<file path="src/rtl/axil_mem_loader_pkg.sv">
// Shared types and constants for the AXI4-Lite memory loader.
package axil_mem_loader_pkg;

    typedef enum logic [1:0] {
        IDLE,
        WRITE,
        RESP
    } ld_state_t;

    localparam logic [1:0] RESP_OKAY   = 2'b00;
    localparam logic [1:0] RESP_SLVERR = 2'b10;
    localparam logic [3:0] FULL_STRB   = 4'hF;

    // Write-data beat as held between W acceptance and the memory write.
    typedef struct packed {
        logic [31:0] data;
        logic [3:0]  strb;
    } w_beat_t;

    localparam int unsigned W_BEAT_W = $bits(w_beat_t);

endpackage

</file>
<file path="src/rtl/axil_mem_loader_if.sv">
// AXI4-Lite write channel bundle (AW, W, B) for the memory loader.
interface axil_mem_loader_if;

    logic [31:0] s_awaddr;
    logic        s_awvalid;
    logic        s_awready;
    logic [31:0] s_wdata;
    logic [3:0]  s_wstrb;
    logic        s_wvalid;
    logic        s_wready;
    logic [1:0]  s_bresp;
    logic        s_bvalid;
    logic        s_bready;

    modport slave (
        input  s_awaddr, s_awvalid, s_wdata, s_wstrb, s_wvalid, s_bready,
        output s_awready, s_wready, s_bresp, s_bvalid
    );

    modport master (
        output s_awaddr, s_awvalid, s_wdata, s_wstrb, s_wvalid, s_bready,
        input  s_awready, s_wready, s_bresp, s_bvalid
    );

endinterface

</file>
<file path="src/rtl/axil_hold_reg.sv">
// One-entry holding register: captures a payload on push, empties on clear.
module axil_hold_reg #(
    parameter int unsigned W = 32
) (
    input  logic         clk,
    input  logic         reset,
    input  logic         push,
    input  logic         clear,
    input  logic [W-1:0] din,
    output logic         full,
    output logic [W-1:0] dout,
    output logic         ready_c
);

    assign ready_c = ~full;

    // Clear wins over push; push is ignored while an entry is held.
    always_ff @(posedge clk) begin
        if (reset) begin
            full <= 1'b0;
            dout <= '0;
        end else if (clear) begin
            full <= 1'b0;
        end else if (push && !full) begin
            full <= 1'b1;
            dout <= din;
        end
    end

endmodule

</file>
<file path="src/rtl/axil_mem_loader.sv">
// AXI4-Lite write-only slave issuing single-cycle word writes to a memory load port.
// Optional AXIL_MEM_LOADER_WCOUNT_EN adds a saturating write counter and sticky error flag.
module axil_mem_loader
    import axil_mem_loader_pkg::*;
#(
    parameter logic [31:0] BASE_ADDR = 32'h0000_0000,
    parameter int unsigned MEM_WORDS = 512,
    parameter int unsigned MEM_AW    = 9
) (
    input  logic                  clk,
    input  logic                  reset,
    axil_mem_loader_if.slave      bus,
    output logic                  axi_mem_w,
    output logic [MEM_AW-1:0]     axi_mem_addr,
    output logic [31:0]           axi_mem_data
`ifdef AXIL_MEM_LOADER_WCOUNT_EN
    ,
    output logic [15:0]           wr_count,
    output logic                  err_seen
`endif
);

    localparam int unsigned ADDR_W = 32;

    ld_state_t             state;
    logic                  aw_full;
    logic                  w_full;
    logic                  aw_ready_c;
    logic                  w_ready_c;
    logic                  aw_push;
    logic                  w_push;
    logic                  aw_have;
    logic                  w_have;
    logic                  clear;
    logic [ADDR_W-1:0]     aw_q;
    logic [W_BEAT_W-1:0]   w_raw;
    w_beat_t               w_in;
    w_beat_t               w_q;
    logic [ADDR_W-1:0]     offset;
    logic                  legal_c;

    assign aw_push = bus.s_awvalid & bus.s_awready & aw_ready_c;
    assign w_push  = bus.s_wvalid & bus.s_wready & w_ready_c;
    assign clear   = (state == WRITE);

    assign w_in.data = bus.s_wdata;
    assign w_in.strb = bus.s_wstrb;

    axil_hold_reg #(.W(ADDR_W)) u_aw_hold (
        .clk     (clk),
        .reset   (reset),
        .push    (aw_push),
        .clear   (clear),
        .din     (bus.s_awaddr),
        .full    (aw_full),
        .dout    (aw_q),
        .ready_c (aw_ready_c)
    );

    axil_hold_reg #(.W(W_BEAT_W)) u_w_hold (
        .clk     (clk),
        .reset   (reset),
        .push    (w_push),
        .clear   (clear),
        .din     (w_in),
        .full    (w_full),
        .dout    (w_raw),
        .ready_c (w_ready_c)
    );

    assign w_q = w_beat_t'(w_raw);

    // Includes this cycle's handshake so a same-cycle AW+W pair moves straight to WRITE.
    assign aw_have = aw_full | aw_push;
    assign w_have  = w_full | w_push;

    // Underflow is caught by the explicit compare; the wrapped offset is only trusted after it.
    assign offset  = aw_q - BASE_ADDR;
    assign legal_c = (aw_q >= BASE_ADDR)
                   && ((offset >> 2) < ADDR_W'(MEM_WORDS))
                   && (aw_q[1:0] == 2'b00)
                   && (w_q.strb == FULL_STRB);

    always_ff @(posedge clk) begin
        if (reset) begin
            state         <= IDLE;
            bus.s_awready <= 1'b0;
            bus.s_wready  <= 1'b0;
            bus.s_bvalid  <= 1'b0;
            bus.s_bresp   <= RESP_OKAY;
            axi_mem_w     <= 1'b0;
            axi_mem_addr  <= '0;
            axi_mem_data  <= '0;
        end else begin
            axi_mem_w <= 1'b0;
            case (state)
                IDLE: begin
                    if (aw_have && w_have) begin
                        state         <= WRITE;
                        bus.s_awready <= 1'b0;
                        bus.s_wready  <= 1'b0;
                    end else begin
                        bus.s_awready <= ~aw_have;
                        bus.s_wready  <= ~w_have;
                    end
                end
                WRITE: begin
                    axi_mem_w <= legal_c;
                    if (legal_c) begin
                        axi_mem_addr <= MEM_AW'(offset >> 2);
                        axi_mem_data <= w_q.data;
                    end
                    bus.s_bresp <= legal_c ? RESP_OKAY : RESP_SLVERR;
                    state       <= RESP;
                end
                RESP: begin
                    // One cycle after the memory pulse, then hold until accepted.
                    if (!bus.s_bvalid) begin
                        bus.s_bvalid <= 1'b1;
                    end else if (bus.s_bready) begin
                        bus.s_bvalid  <= 1'b0;
                        bus.s_awready <= 1'b1;
                        bus.s_wready  <= 1'b1;
                        state         <= IDLE;
                    end
                end
                default: begin
                    state <= IDLE;
                end
            endcase
        end
    end

`ifdef AXIL_MEM_LOADER_WCOUNT_EN
    always_ff @(posedge clk) begin
        if (reset) begin
            wr_count <= '0;
            err_seen <= 1'b0;
        end else begin
            if (axi_mem_w && (wr_count != 16'hFFFF)) begin
                wr_count <= wr_count + 16'd1;
            end
            if (bus.s_bvalid && (bus.s_bresp == RESP_SLVERR)) begin
                err_seen <= 1'b1;
            end
        end
    end
`endif

endmodule

</file>
<file path="src/flat_wrapper.sv">
// flat-port wrapper written by rule: the top's interface ports become plain ports
module axil_mem_loader_flat import axil_mem_loader_pkg::*;
#(
    parameter logic [31:0] BASE_ADDR = 32'h0000_0000,
    parameter int unsigned MEM_WORDS = 512,
    parameter int unsigned MEM_AW    = 9
)
  (clk, reset, axi_mem_w, axi_mem_addr, axi_mem_data, bus_s_awaddr, bus_s_awvalid, bus_s_wdata, bus_s_wstrb, bus_s_wvalid, bus_s_bready, bus_s_awready, bus_s_wready, bus_s_bresp, bus_s_bvalid);
  axil_mem_loader_if bus_i ();
  input  logic clk;
  input  logic reset;
  output logic axi_mem_w;
  output logic [MEM_AW-1:0] axi_mem_addr;
  output logic [31:0] axi_mem_data;
  input wire logic [$bits(bus_i.s_awaddr)-1:0] bus_s_awaddr;
  input wire logic [$bits(bus_i.s_awvalid)-1:0] bus_s_awvalid;
  input wire logic [$bits(bus_i.s_wdata)-1:0] bus_s_wdata;
  input wire logic [$bits(bus_i.s_wstrb)-1:0] bus_s_wstrb;
  input wire logic [$bits(bus_i.s_wvalid)-1:0] bus_s_wvalid;
  input wire logic [$bits(bus_i.s_bready)-1:0] bus_s_bready;
  output wire logic [$bits(bus_i.s_awready)-1:0] bus_s_awready;
  output wire logic [$bits(bus_i.s_wready)-1:0] bus_s_wready;
  output wire logic [$bits(bus_i.s_bresp)-1:0] bus_s_bresp;
  output wire logic [$bits(bus_i.s_bvalid)-1:0] bus_s_bvalid;
  assign bus_i.s_awaddr = bus_s_awaddr;
  assign bus_i.s_awvalid = bus_s_awvalid;
  assign bus_i.s_wdata = bus_s_wdata;
  assign bus_i.s_wstrb = bus_s_wstrb;
  assign bus_i.s_wvalid = bus_s_wvalid;
  assign bus_i.s_bready = bus_s_bready;
  assign bus_s_awready = bus_i.s_awready;
  assign bus_s_wready = bus_i.s_wready;
  assign bus_s_bresp = bus_i.s_bresp;
  assign bus_s_bvalid = bus_i.s_bvalid;
  axil_mem_loader #(.BASE_ADDR(BASE_ADDR), .MEM_WORDS(MEM_WORDS), .MEM_AW(MEM_AW)) u_core (.clk(clk), .reset(reset), .bus(bus_i), .axi_mem_w(axi_mem_w), .axi_mem_addr(axi_mem_addr), .axi_mem_data(axi_mem_data));
endmodule
</file>
<file path="config.mk">
export PLATFORM = ihp-sg13g2
export DESIGN_NAME = axil_mem_loader_flat
export DESIGN_NICKNAME = d
export VERILOG_FILES = /design/src/rtl/axil_mem_loader_pkg.sv /design/src/rtl/axil_mem_loader_if.sv /design/src/rtl/axil_hold_reg.sv /design/src/rtl/axil_mem_loader.sv /design/src/flat_wrapper.sv
export SDC_FILE = /design/constraint.sdc
export NUM_CORES = 1
export LEC_CHECK = 0
export BUFFER_PORTS_ARGS = -buffer_cell sg13g2_buf_2
export CAP_MARGIN = 20
export CORE_ASPECT_RATIO = 0.75
export CORE_MARGIN = 22
export CORE_UTILIZATION = 40
export CTS_CLUSTER_DIAMETER = 30
export DETAILED_ROUTE_END_ITERATION = 10
export HOLD_SLACK_MARGIN = 0.15
export PLACE_DENSITY_LB_ADDON = 0.2
export SKIP_CTS_REPAIR_TIMING = 1
export SYNTH_ARGS = -nofsm -noshare
export SYNTH_HDL_FRONTEND = slang
export SYNTH_SLANG_ARGS = --single-unit
</file>
<file path="constraint.sdc">
create_clock -name clk -period 2.15 [get_ports clk]
set_clock_uncertainty 0.05 [all_clocks]
set_input_delay 0 -clock clk [delete_from_list [all_inputs] [get_ports clk]]
set_output_delay 0 -clock clk [all_outputs]
set_load 0.005 [all_outputs]
</file>
==> metrics.yaml, run 1 <==
drv_fanout: 1
worstPathArrival_ns: 2.21
crit_path_end: "u_core.u_aw_hold.dout[5]"
timing.final.crit_share_pct: 94.0
num_vias: 4791
clkLatencyLatePin_ns: 0.36
slew_violations: 0
rrSetupSlack_ns: 0.13
syn-cell-area_mm2: 0.00982
seq_area_frac_synth_pct: 58.9
drv_cap: 0
wl_per_cell_um: 22.1
hold_viol: 0
critPathLaunchType: "flip-flop"
drt_iter0_drc: 177
rows: 35
start_util_pct: 41.1
hpwl_mm: 15.4
holdWs_ns: 0.144
cts_made_buffers: 49
synthToLayoutAreaGrowth_pct: 61.8
grt.overflow.total: 0
htreeDepth: 5
cts-root-buf: "buf_8"
first_global_vias: 4564
io_pins: 120
nNetsFinal: 1066
postSynthCellCount: 529
synth_seq_cells: 118
tritoncts: "done"
yosys-top-cells-area: "dfrbpq_1 (59%), nand2_1 (10%), nor2b_1 (7.7%)"
p_leak_nw: 640
status: "finished with violations"
grt_pass1_wl_mm: 30.5
crit_type: "flip-flop to flip-flop"
die_h_um: 180
clk_pin_slew_ns: 0.02
drive_above_1_share_pct: 18.4
io_buffers: 118
n_fill_cell: 1124
grt_max_degree: 17
synth_warnings: 1
cts_sinks: 118
reg2reg_from: "u_core.state[0]"
violations: "fanout limit"
post-place-cells: 777
min_from: "bus_s_awaddr[25]"
coreArea_mm2: 0.0239
setup_tns_ns: 0
hp-class: "input pin to flip-flop"
post_drt_via_cell_ratio: 4.79
dr.pass1.iters: 4
worstMarginPinSlew_ns: 0.282
cp_max_fo: 8
syn_area_per_cell_um2: 18.6
die-width_um: 225
p_per_area_mw_per_mm2: 420
gp_congestion: 0.527
remaining_drc_errors: 0
end_kind: "flip-flop"
die-area_mm2: 0.0404
cts_buffer_depth: 3
relSlewSlack_pct: 88.8
vdd.ir_drop.worst_uv: 7870
synth_cell_types: 25
worstSetupStartpoint: "u_core.state[0]"
antenna_cells: 0
final_cells: 1001
cp_data_required_time_ns: 2.34
ant_nets: 0
max_freq_ghz: 0.495
synth_top_area_share_pct: 58.9
grt_usage_pct: 6.66
antenna_found_initial: 0
power.total_mw: 6.68
r2r-end: "u_core.u_aw_hold.dout[5]"
tap_cells: 0
rr_worst_depth: 8
drt-total-wl_mm: 22.1
min_period_ns: 2.02
rsz0062_at_grt: "no"
synth_top_cell_by_area: "dfrbpq_1"
setup_viol: 0
-- worst max-delay path, cell delays in order (launching register included) --
cell and delay, ns:
dfrbpq_1 0.21, nor2b_2 0.11, buf_1 0.16, nor3_2 0.26, buf_2 0.20, nand2_1 0.08
dlygate4sd3_1 0.39, a21oi_1 0.07, dlygate4sd3_1 0.38
-- Yosys cell counts --
| cell type | number |
|---|---|
| tielo | 1 |
| nor4_1 | 2 |
| nor2b_2 | 1 |
| mux2_1 | 38 |
| o21ai_1 | 1 |
| dfrbpq_1 | 118 |
| nor4_2 | 3 |
| tiehi | 1 |
| nand3b_1 | 1 |
| buf_16 | 4 |
| or3_2 | 2 |
| buf_1 | 21 |
| buf_8 | 2 |
| a21oi_1 | 73 |
| or4_1 | 1 |
| nand4_1 | 2 |
| nand2_1 | 140 |
| inv_1 | 4 |
| and2_1 | 1 |
| buf_2 | 13 |
| nor2_1 | 4 |
| nor3_1 | 9 |
| mux2_2 | 3 |
| nor3_2 | 1 |
| nor2b_1 | 83 |
-- report_power, final --
part           switching, mW  internal [mW]
Clock                  0.864           2.21
Combinational          0.194          0.284
Sequential            0.0307           3.09
-- cell usage in the layout, fill, tap and decap left out --
master         Yosys  layout
dlygate4sd3_1      0     165
o21ai_1            1       1
dfrbpq_1         118     118
tiehi              1     118
tielo              1       1
nor2_1             4       4
inv_1              4      14
buf_1             21      46
nor3_1             9       9
mux2_2             3       3
or3_2              2       2
nor4_2             3       3
nor3_2             1       1
nor2b_1           83      83
nor2b_2            1       1
buf_8              2      33
nand2_1          140     140
buf_2             13     125
mux2_1            38      38
and2_1             1       1
a21oi_1           73      73
nand3b_1           1       1
nor4_1             2       2
buf_16             4      16
nand4_1            2       2
or4_1              1       1
-- through the flow --
| stage | util (%) | cell area [um2] | worst slack (ns) |
|---|---|---|---|
| final | 66.6 | 15900 | 0.129 |
| after global routing | 66.6 | 15900 | 0.0585 |
| after CTS | 55.3 | 13200 | 0.580 |
| after detailed placement | 48.7 | 11600 | 0.575 |
| after global placement | 48.7 | 11600 | 0.655 |
| after floorplan | - | 10700 | 0.908 |
-- state kept, by name (all words and copies together) (netlist names) --
name,flops
u_core.u_w_hold.full,1
u_core.bus.s_bvalid,1
u_core.u_w_hold.dout,36
u_core.axi_mem_addr,9
u_core.u_aw_hold.full,1
u_core.bus.s_bresp,1
u_core.axi_mem_w,1
u_core.u_aw_hold.dout,32
u_core.axi_mem_data,32
u_core.bus.s_awready,1
u_core.state,2
u_core.bus.s_wready,1
-- final cells by class --
class / instances / area, um2 / area share (%)
inverters: 4 / 21.8 / 0.137
clock buffers: 49 / 1500 / 9.47
multi-input cells: 365 / 3500 / 22.0
flip-flops and latches: 118 / 5780 / 36.4
repair buffers: 336 / 4160 / 26.2
tie cells: 119 / 864 / 5.44
clock inverters: 10 / 54.4 / 0.343
-- worst min path at each step --
stage	slack, ns	cells past startpoint	to
finish	0.14	4	u_core.u_aw_hold.dout[25]
global route	0.14	4	u_core.u_aw_hold.dout[11]
CTS	-0.26	3	u_core.u_w_hold.dout[0]
detailed placement	0.13	3	u_core.u_aw_hold.dout[5]
global placement	0.12	3	u_core.u_aw_hold.dout[8]
floorplan	0.05	2	u_core.u_aw_hold.dout[16]
-- kinds of logic (layout without fill, tap and decap cells) --
group | count (synthesis) | after routing | share of synthesized area (%)
DFF | 118 | 118 | 58.9
AOI/OAI and AO/OA | 74 | 74 | 6.84
other | 2 | 119 | 0.148
and+or+nand+nor | 250 | 250 | 21.2
buffers and inverters | 44 | 399 | 5.30
muxes | 41 | 41 | 7.63
-- layer usage --
| layer | part of all wire (%) | wire [um] | global-route usage [%] |
|---|---|---|---|
| Metal3 | 42 | 9230 | 10.9 |
| Metal5 | 0 | 0 | 0 |
| Metal2 | 57 | 12500 | 16.5 |
| Metal4 | 1.5 | 323 | 0 |
No activity file was read; power rests on OpenSTA's default activity.
==> inputs of run 2 (changes only) <==
--- a/config.mk
+++ b/config.mk
@@ -8,8 +8,7 @@
 export BUFFER_PORTS_ARGS = -buffer_cell sg13g2_buf_2
 export CAP_MARGIN = 20
 export CORE_ASPECT_RATIO = 0.75
-export CORE_MARGIN = 22
-export CORE_UTILIZATION = 40
+export CORE_UTILIZATION = 35
 export CTS_CLUSTER_DIAMETER = 30
 export DETAILED_ROUTE_END_ITERATION = 10
 export HOLD_SLACK_MARGIN = 0.15
==> run 2 against run 1 <==
Against the previous run:
- the flow finishes with violations (hold timing, fanout limit)
- setup slack lost 0.048 ns
- sequential power is essentially flat
- critical path depth is the same
- utilization shrank 9.0 points
- register-to-register slack lost 0.05 ns
- die area grew 1.8%
- routed wire length shrank 3.4%
- flip-flop and latch count is the same
- non-clock buffer count grew 6
- clock-buffer cell count is the same
- largest power group unchanged
- highest routed layer unchanged
==> metrics.yaml, run 2 (synthesized netlist as in run 1, its figures left out) <==
status: "finished with violations"
violations: "hold timing, fanout limit"
top_regs: "u_core.u_w_hold.dout x36, u_core.axi_mem_data x32, u_core.u_aw_hold.dout x32"
worstSetupStartpoint: "u_core.state[0]"
hpwl_mm: 14.6  # -5.0%
grt_max_degree: 17  # unchanged
crit_path_end: "u_core.u_aw_hold.dout[9]"
grt_usage_pct: 6.22  # -0.44 points
top_register: "u_core.u_w_hold.dout"
cts_sinks: 118  # unchanged
dr.pass1.iters: 4  # unchanged
min_period_ns: 2.07  # +0.0479 ns
wl_per_cell_um: 21.2  # -3.9%
tap_cells: 0  # unchanged
max_freq_ghz: 0.483  # -2.3%
htreeDepth: 5  # unchanged
die-area_mm2: 0.0411  # +1.8%
drive_above_1_share_pct: 17.8  # -0.61 points
worstMarginPinSlew_ns: 0.280  # -0.00199 ns
io_buffers: 118  # unchanged
p_per_area_mw_per_mm2: 419  # -0.21%
holdWs_ns: -0.219  # -0.362 ns
slew_violations: 0  # unchanged
rows: 38  # +8.6%
post_drt_via_cell_ratio: 4.67  # -2.4%
reg2reg_from: "u_core.state[0]"
final_cell_area_mm2: 0.0160  # +0.45%
setup_viol: 0  # unchanged
final_common_cell: "dlygate4sd3_1"
vdd.ir_drop.worst_uv: 8740  # +11%
remaining_drc_errors: 0  # unchanged
final_cell_mix: "dlygate4sd3_1 (169), nand2_1 (140), buf_2 (120)"
critPathLaunchType: "flip-flop"
grt.overflow.total: 0  # unchanged
die_h_um: 180  # +0.21%
rrSetupSlack_ns: 0.08  # -0.05 ns
timing.final.crit_share_pct: 96.2  # +2.2 points
drv_fanout: 1  # unchanged
start_util_pct: 35.4  # -5.7 points
cts-root-buf: "buf_8"
drt_iter0_drc: 213  # +20%
antenna_found_initial: 0  # unchanged
r2r-end: "u_core.u_aw_hold.dout[9]"
p_leak_nw: 866  # +35%
relSlewSlack_pct: 88.9  # about the same
die-width_um: 228  # +1.6%
end_kind: "flip-flop"
grt_pass1_wl_mm: 29.4  # -3.6%
rr_worst_depth: 8  # unchanged
drv_cap: 0  # unchanged
io_pins: 120  # unchanged
clk_pin_slew_ns: 0.02  # about the same
cp_data_required_time_ns: 2.35  # about the same
synthToLayoutAreaGrowth_pct: 62.5
hold_viol: 10  # +10
worstPathArrival_ns: 2.27  # +0.06 ns
crit_type: "flip-flop to flip-flop"
num_vias: 4703  # -1.8%
hp-class: "input pin to flip-flop"
coreArea_mm2: 0.0277  # +16%
power.total_mw: 6.69  # +0.23%
cts_buffer_depth: 3  # unchanged
first_global_vias: 4486  # -1.7%
gp_congestion: 0.501  # -4.9%
cp_max_fo: 8  # unchanged
largest_reg_flops: 36  # unchanged
clkLatencyLatePin_ns: 0.37  # about the same
tritoncts: "done"
placed_area_mm2: 0.0116  # about the same
cts_made_buffers: 49  # unchanged
antenna_cells: 0  # unchanged
drt-total-wl_mm: 21.3  # -3.4%
ant_nets: 0  # unchanged
nNetsFinal: 1072  # +0.56%
run 2: cell count changes in the layout (fill, tap and decap cells not counted), sizes merged:
cell	change
dlygate4sd3	+4
buf	+2
run 2: per-stage QoR:
| step | setup WS [ns] | std cells | utilization, % | hold slack (ns) | setup TNS [ns] |
|---|---|---|---|---|---|
| 3_5_place_dp | 0.426 | 779 | 42.0 | 0.125 | 0 |
| 4_1_cts | 0.426 | 838 | 47.6 | -0.270 | 0 |
| 3_3_place_gp | 0.449 | 779 | 42.0 | 0.120 | 0 |
| 2_1_floorplan | 0.908 | 646 | - | 0.0534 | 0 |
| 6_report | 0.0813 | 1007 | 57.6 | -0.219 | 0 |
| 5_1_grt | -0.0652 | 1007 | 57.6 | -0.219 | -0.194 |
run 2: layout make-up:
cell class / instances / area (um2)
clock buffers: 49 / 1500
clock inverters: 10 / 54.4
flip-flops and latches: 118 / 5780
fillers: 1480 / 11800
multi-input cells: 365 / 3500
tie cells: 119 / 864
repair buffers: 342 / 4230
inverters: 4 / 21.8
run 2: critical path: stages (launching register included):
cell and delay (ns):
dfrbpq_1 0.21, nor2b_2 0.11, buf_1 0.14, nor3_2 0.27, buf_1 0.22, nand2_1 0.10
dlygate4sd3_1 0.41, a21oi_1 0.07, dlygate4sd3_1 0.38
run 2: where the power goes:
part           switching [mW]  internal, mW  total (mW)
Sequential             0.0295          3.09        3.12
Clock                   0.881          2.21        3.10
Combinational           0.191         0.286       0.477
Total                    1.10          5.59        6.69
run 2: worst min path at each step:
stage,from,endpoint,slack (ns),cells after the start
6_report,bus_s_awaddr[30],u_core.u_aw_hold.dout[30],-0.22,3
5_1_grt,bus_s_wdata[6],u_core.u_w_hold.dout[10],-0.22,3
4_1_cts,bus_s_awaddr[7],u_core.u_aw_hold.dout[7],-0.27,3
3_5_place_dp,bus_s_awaddr[1],u_core.u_aw_hold.dout[1],0.13,3
3_3_place_gp,bus_s_awaddr[1],u_core.u_aw_hold.dout[1],0.12,3
2_1_floorplan,bus_s_awaddr[16],u_core.u_aw_hold.dout[16],0.05,2
run 2: routing by layer:
layer / vias up / track usage [%] / wire (um)
Metal5: - / 0 / 0
Metal2: 2010 / 14.9 / 12200
Metal3: 38 / 10.4 / 8880
Metal1: 2655 / - / -
Metal4: 0 / 0 / 267
==> inputs of run 3 (changes only) <==
--- a/config.mk
+++ b/config.mk
@@ -8,7 +8,7 @@
 export BUFFER_PORTS_ARGS = -buffer_cell sg13g2_buf_2
 export CAP_MARGIN = 20
 export CORE_ASPECT_RATIO = 0.75
-export CORE_UTILIZATION = 35
+export CORE_UTILIZATION = 25
 export CTS_CLUSTER_DIAMETER = 30
 export DETAILED_ROUTE_END_ITERATION = 10
 export HOLD_SLACK_MARGIN = 0.15
==> run 3 against run 2 <==
Against the previous run:
- the flow still finishes with violations (hold timing, fanout limit)
- non-clock buffer count grew 7
- critical path depth is the same
- sequential share of layout area shrank 0.16 points
- cell area grew 0.43%
- maximum frequency grew 9.8%
- hold slack lost 0.0046 ns
- clock-buffer cell count is the same
- die area grew 33%
==> metrics.yaml, run 3 (synthesized netlist as in run 1, its figures left out) <==
status: "finished with violations"
violations: "hold timing, fanout limit"
top_regs: "u_core.u_w_hold.dout x36, u_core.axi_mem_data x32, u_core.u_aw_hold.dout x32"
reg2reg_from: "u_core.state[0]"
drv_fanout: 1  # unchanged
crit_type: "flip-flop to flip-flop"
tritoncts: "done"
dr.pass1.iters: 4  # unchanged
htreeDepth: 5  # unchanged
p_sw_share_pct: 16.3  # -0.11 points
setup_tns_ns: 0  # unchanged
grt_pass1_wl_mm: 29.8  # +1.6%
p_leak_nw: 1550  # +78%
drt-total-wl_mm: 21.6  # +1.2%
synthToLayoutAreaGrowth_pct: 63.2
cts-root-buf: "buf_8"
cp_max_fo: 8  # unchanged
slew_violations: 0  # unchanged
grt_usage_pct: 4.84  # -1.4 points
wl_per_cell_um: 21.3  # +0.49%
first_global_vias: 4574  # +2.0%
final_cell_mix: "dlygate4sd3_1 (170), nand2_1 (140), buf_2 (125)"
holdWs_ns: -0.223  # -0.00461 ns
rsz0062_at_grt: "no"
die_h_um: 207  # +15%
top_register: "u_core.u_w_hold.dout"
cp_common_cell: "dlygate4sd3_1"
antenna_cells: 0  # unchanged
rows: 45  # +18%
hold_viol: 13  # +3
p_per_area_mw_per_mm2: 417  # -0.51%
grt_max_degree: 17  # unchanged
tap_cells: 0  # unchanged
worstPathArrival_ns: 2.08  # -0.19 ns
post_drt_via_cell_ratio: 4.56  # -2.4%
hpwl_mm: 15.0  # +3.0%
p_comb_share_pct: 7.2  # about the same
antenna_found_initial: 0  # unchanged
drv_cap: 0  # unchanged
worstSetupStartpoint: "u_core.state[0]"
io_buffers: 118  # unchanged
max_freq_ghz: 0.531  # +9.8%
worstMarginPinSlew_ns: 0.345  # +0.0656 ns
final_common_cell: "dlygate4sd3_1"
cts_buffer_depth: 3  # unchanged
n_fill_cell: 2410  # +63%
setup_slack_ns: 0.266  # +0.185 ns
drt_iter0_drc: 85  # -60%
clk_pin_slew_ns: 0.02  # about the same
p_sw_mw: 1.09  # -0.76%
end_kind: "flip-flop"
p_int_mw: 5.59  # about the same
utilization_pct: 41.2  # -16 points
min_period_ns: 1.88  # -0.185 ns
hp-class: "input pin to flip-flop"
gp_congestion: 0.497  # -0.92%
timing.final.crit_share_pct: 87.6  # -8.6 points
cp_slowest_stage_delay_ns: 0.38  # -0.03 ns
nNetsFinal: 1079  # +0.65%
io_pins: 120  # unchanged
pwr-share-clk_pct: 46.2  # about the same
vdd.ir_drop.worst_uv: 5270  # -40%
start_util_pct: 25.3  # -10 points
path_cells: "nor2b_2 > buf_1 > nor3_1 > buf_2 > nand2_1 > dlygate4sd3_1 > a21oi_1 > dlygate4sd3_1"
pwr-share-seq_pct: 46.6  # about the same
power.total_mw: 6.69  # about the same
cts_made_buffers: 49  # unchanged
clkLatencyLatePin_ns: 0.36  # about the same
grt.overflow.total: 0  # unchanged
critPathLaunchType: "flip-flop"
remaining_drc_errors: 0  # unchanged
relSlewSlack_pct: 86.2  # -2.6 points
die-area_mm2: 0.0545  # +33%
min_from: "bus_s_wdata[5]"
setup_viol: 0  # unchanged
coreArea_mm2: 0.0389  # +40%
die-width_um: 264  # +16%
drive_above_1_share_pct: 18.1  # +0.37 points
cts_sinks: 118  # unchanged
num_vias: 4624  # -1.7%
largest_reg_flops: 36  # unchanged
dp_worst_setup_slack_ns: 0.366  # -0.0594 ns
ant_nets: 0  # unchanged
cp_data_required_time_ns: 2.34  # about the same
cpMaxStageDelayCell: "dlygate4sd3_1"
run 3: worst paths after layout:
kind / to / slack [ns] / cells after the start
hold reg to reg: u_core.u_w_hold.dout[18] / 0.24 / 2
setup reg to reg: u_core.u_w_hold.dout[34] / 0.27 / 8
hold / removal: u_core.u_w_hold.dout[9] / -0.22 / 3
setup / recovery: u_core.u_w_hold.dout[34] / 0.27 / 8
run 3: power by group through the flow:
stage / clock network [mW] / logic (mW) / registers (mW)
finish: 3.09 / 0.481 / 3.12
floorplan: 0 / 0.180 / 3.13
global route: 3.26 / 0.537 / 3.12
detailed placement: 0 / 0.294 / 3.14
global placement: 0 / 0.297 / 3.14
CTS: 3.14 / 0.295 / 3.12
run 3: layer usage:
layer | vias up | wire length (um) | GRT usage, %
Metal1 | 2676 | - | -
Metal2 | 1936 | 11700 | 10.3
Metal3 | 12 | 9900 | 9.12
Metal4 | 0 | 23 | 0
Metal5 | - | 0 | 0
run 3: worst max-delay path, delay by kind of cell, from the launching register on:
| family | cells | cell delay [ns] |
|---|---|---|
| AOI/OAI and AO/OA | 1 | 0.07 |
| DFF | 1 | 0.21 |
| buffers and inverters | 4 | 1.10 |
| and+or+nand+nor | 3 | 0.35 |
run 3: through the flow:
step	instances	area (um2)	hold slack [ns]
detailed placement	785	11700	0.126
global placement	785	11700	0.125
CTS	844	13300	-0.284
floorplan	646	10700	0.0534
finish	1014	16000	-0.223
global route	1014	16000	-0.227
run 3: area by class of cell:
cell class / count / area (um2) / area share [%]
Inverter: 4 / 21.8 / 0.136
Timing Repair Buffer: 349 / 4300 / 26.8
Clock inverter: 10 / 54.4 / 0.340
Clock buffer: 49 / 1500 / 9.38
Tie cell: 119 / 864 / 5.39
Sequential cell: 118 / 5780 / 36.1
Multi-Input combinational cell: 365 / 3500 / 21.9
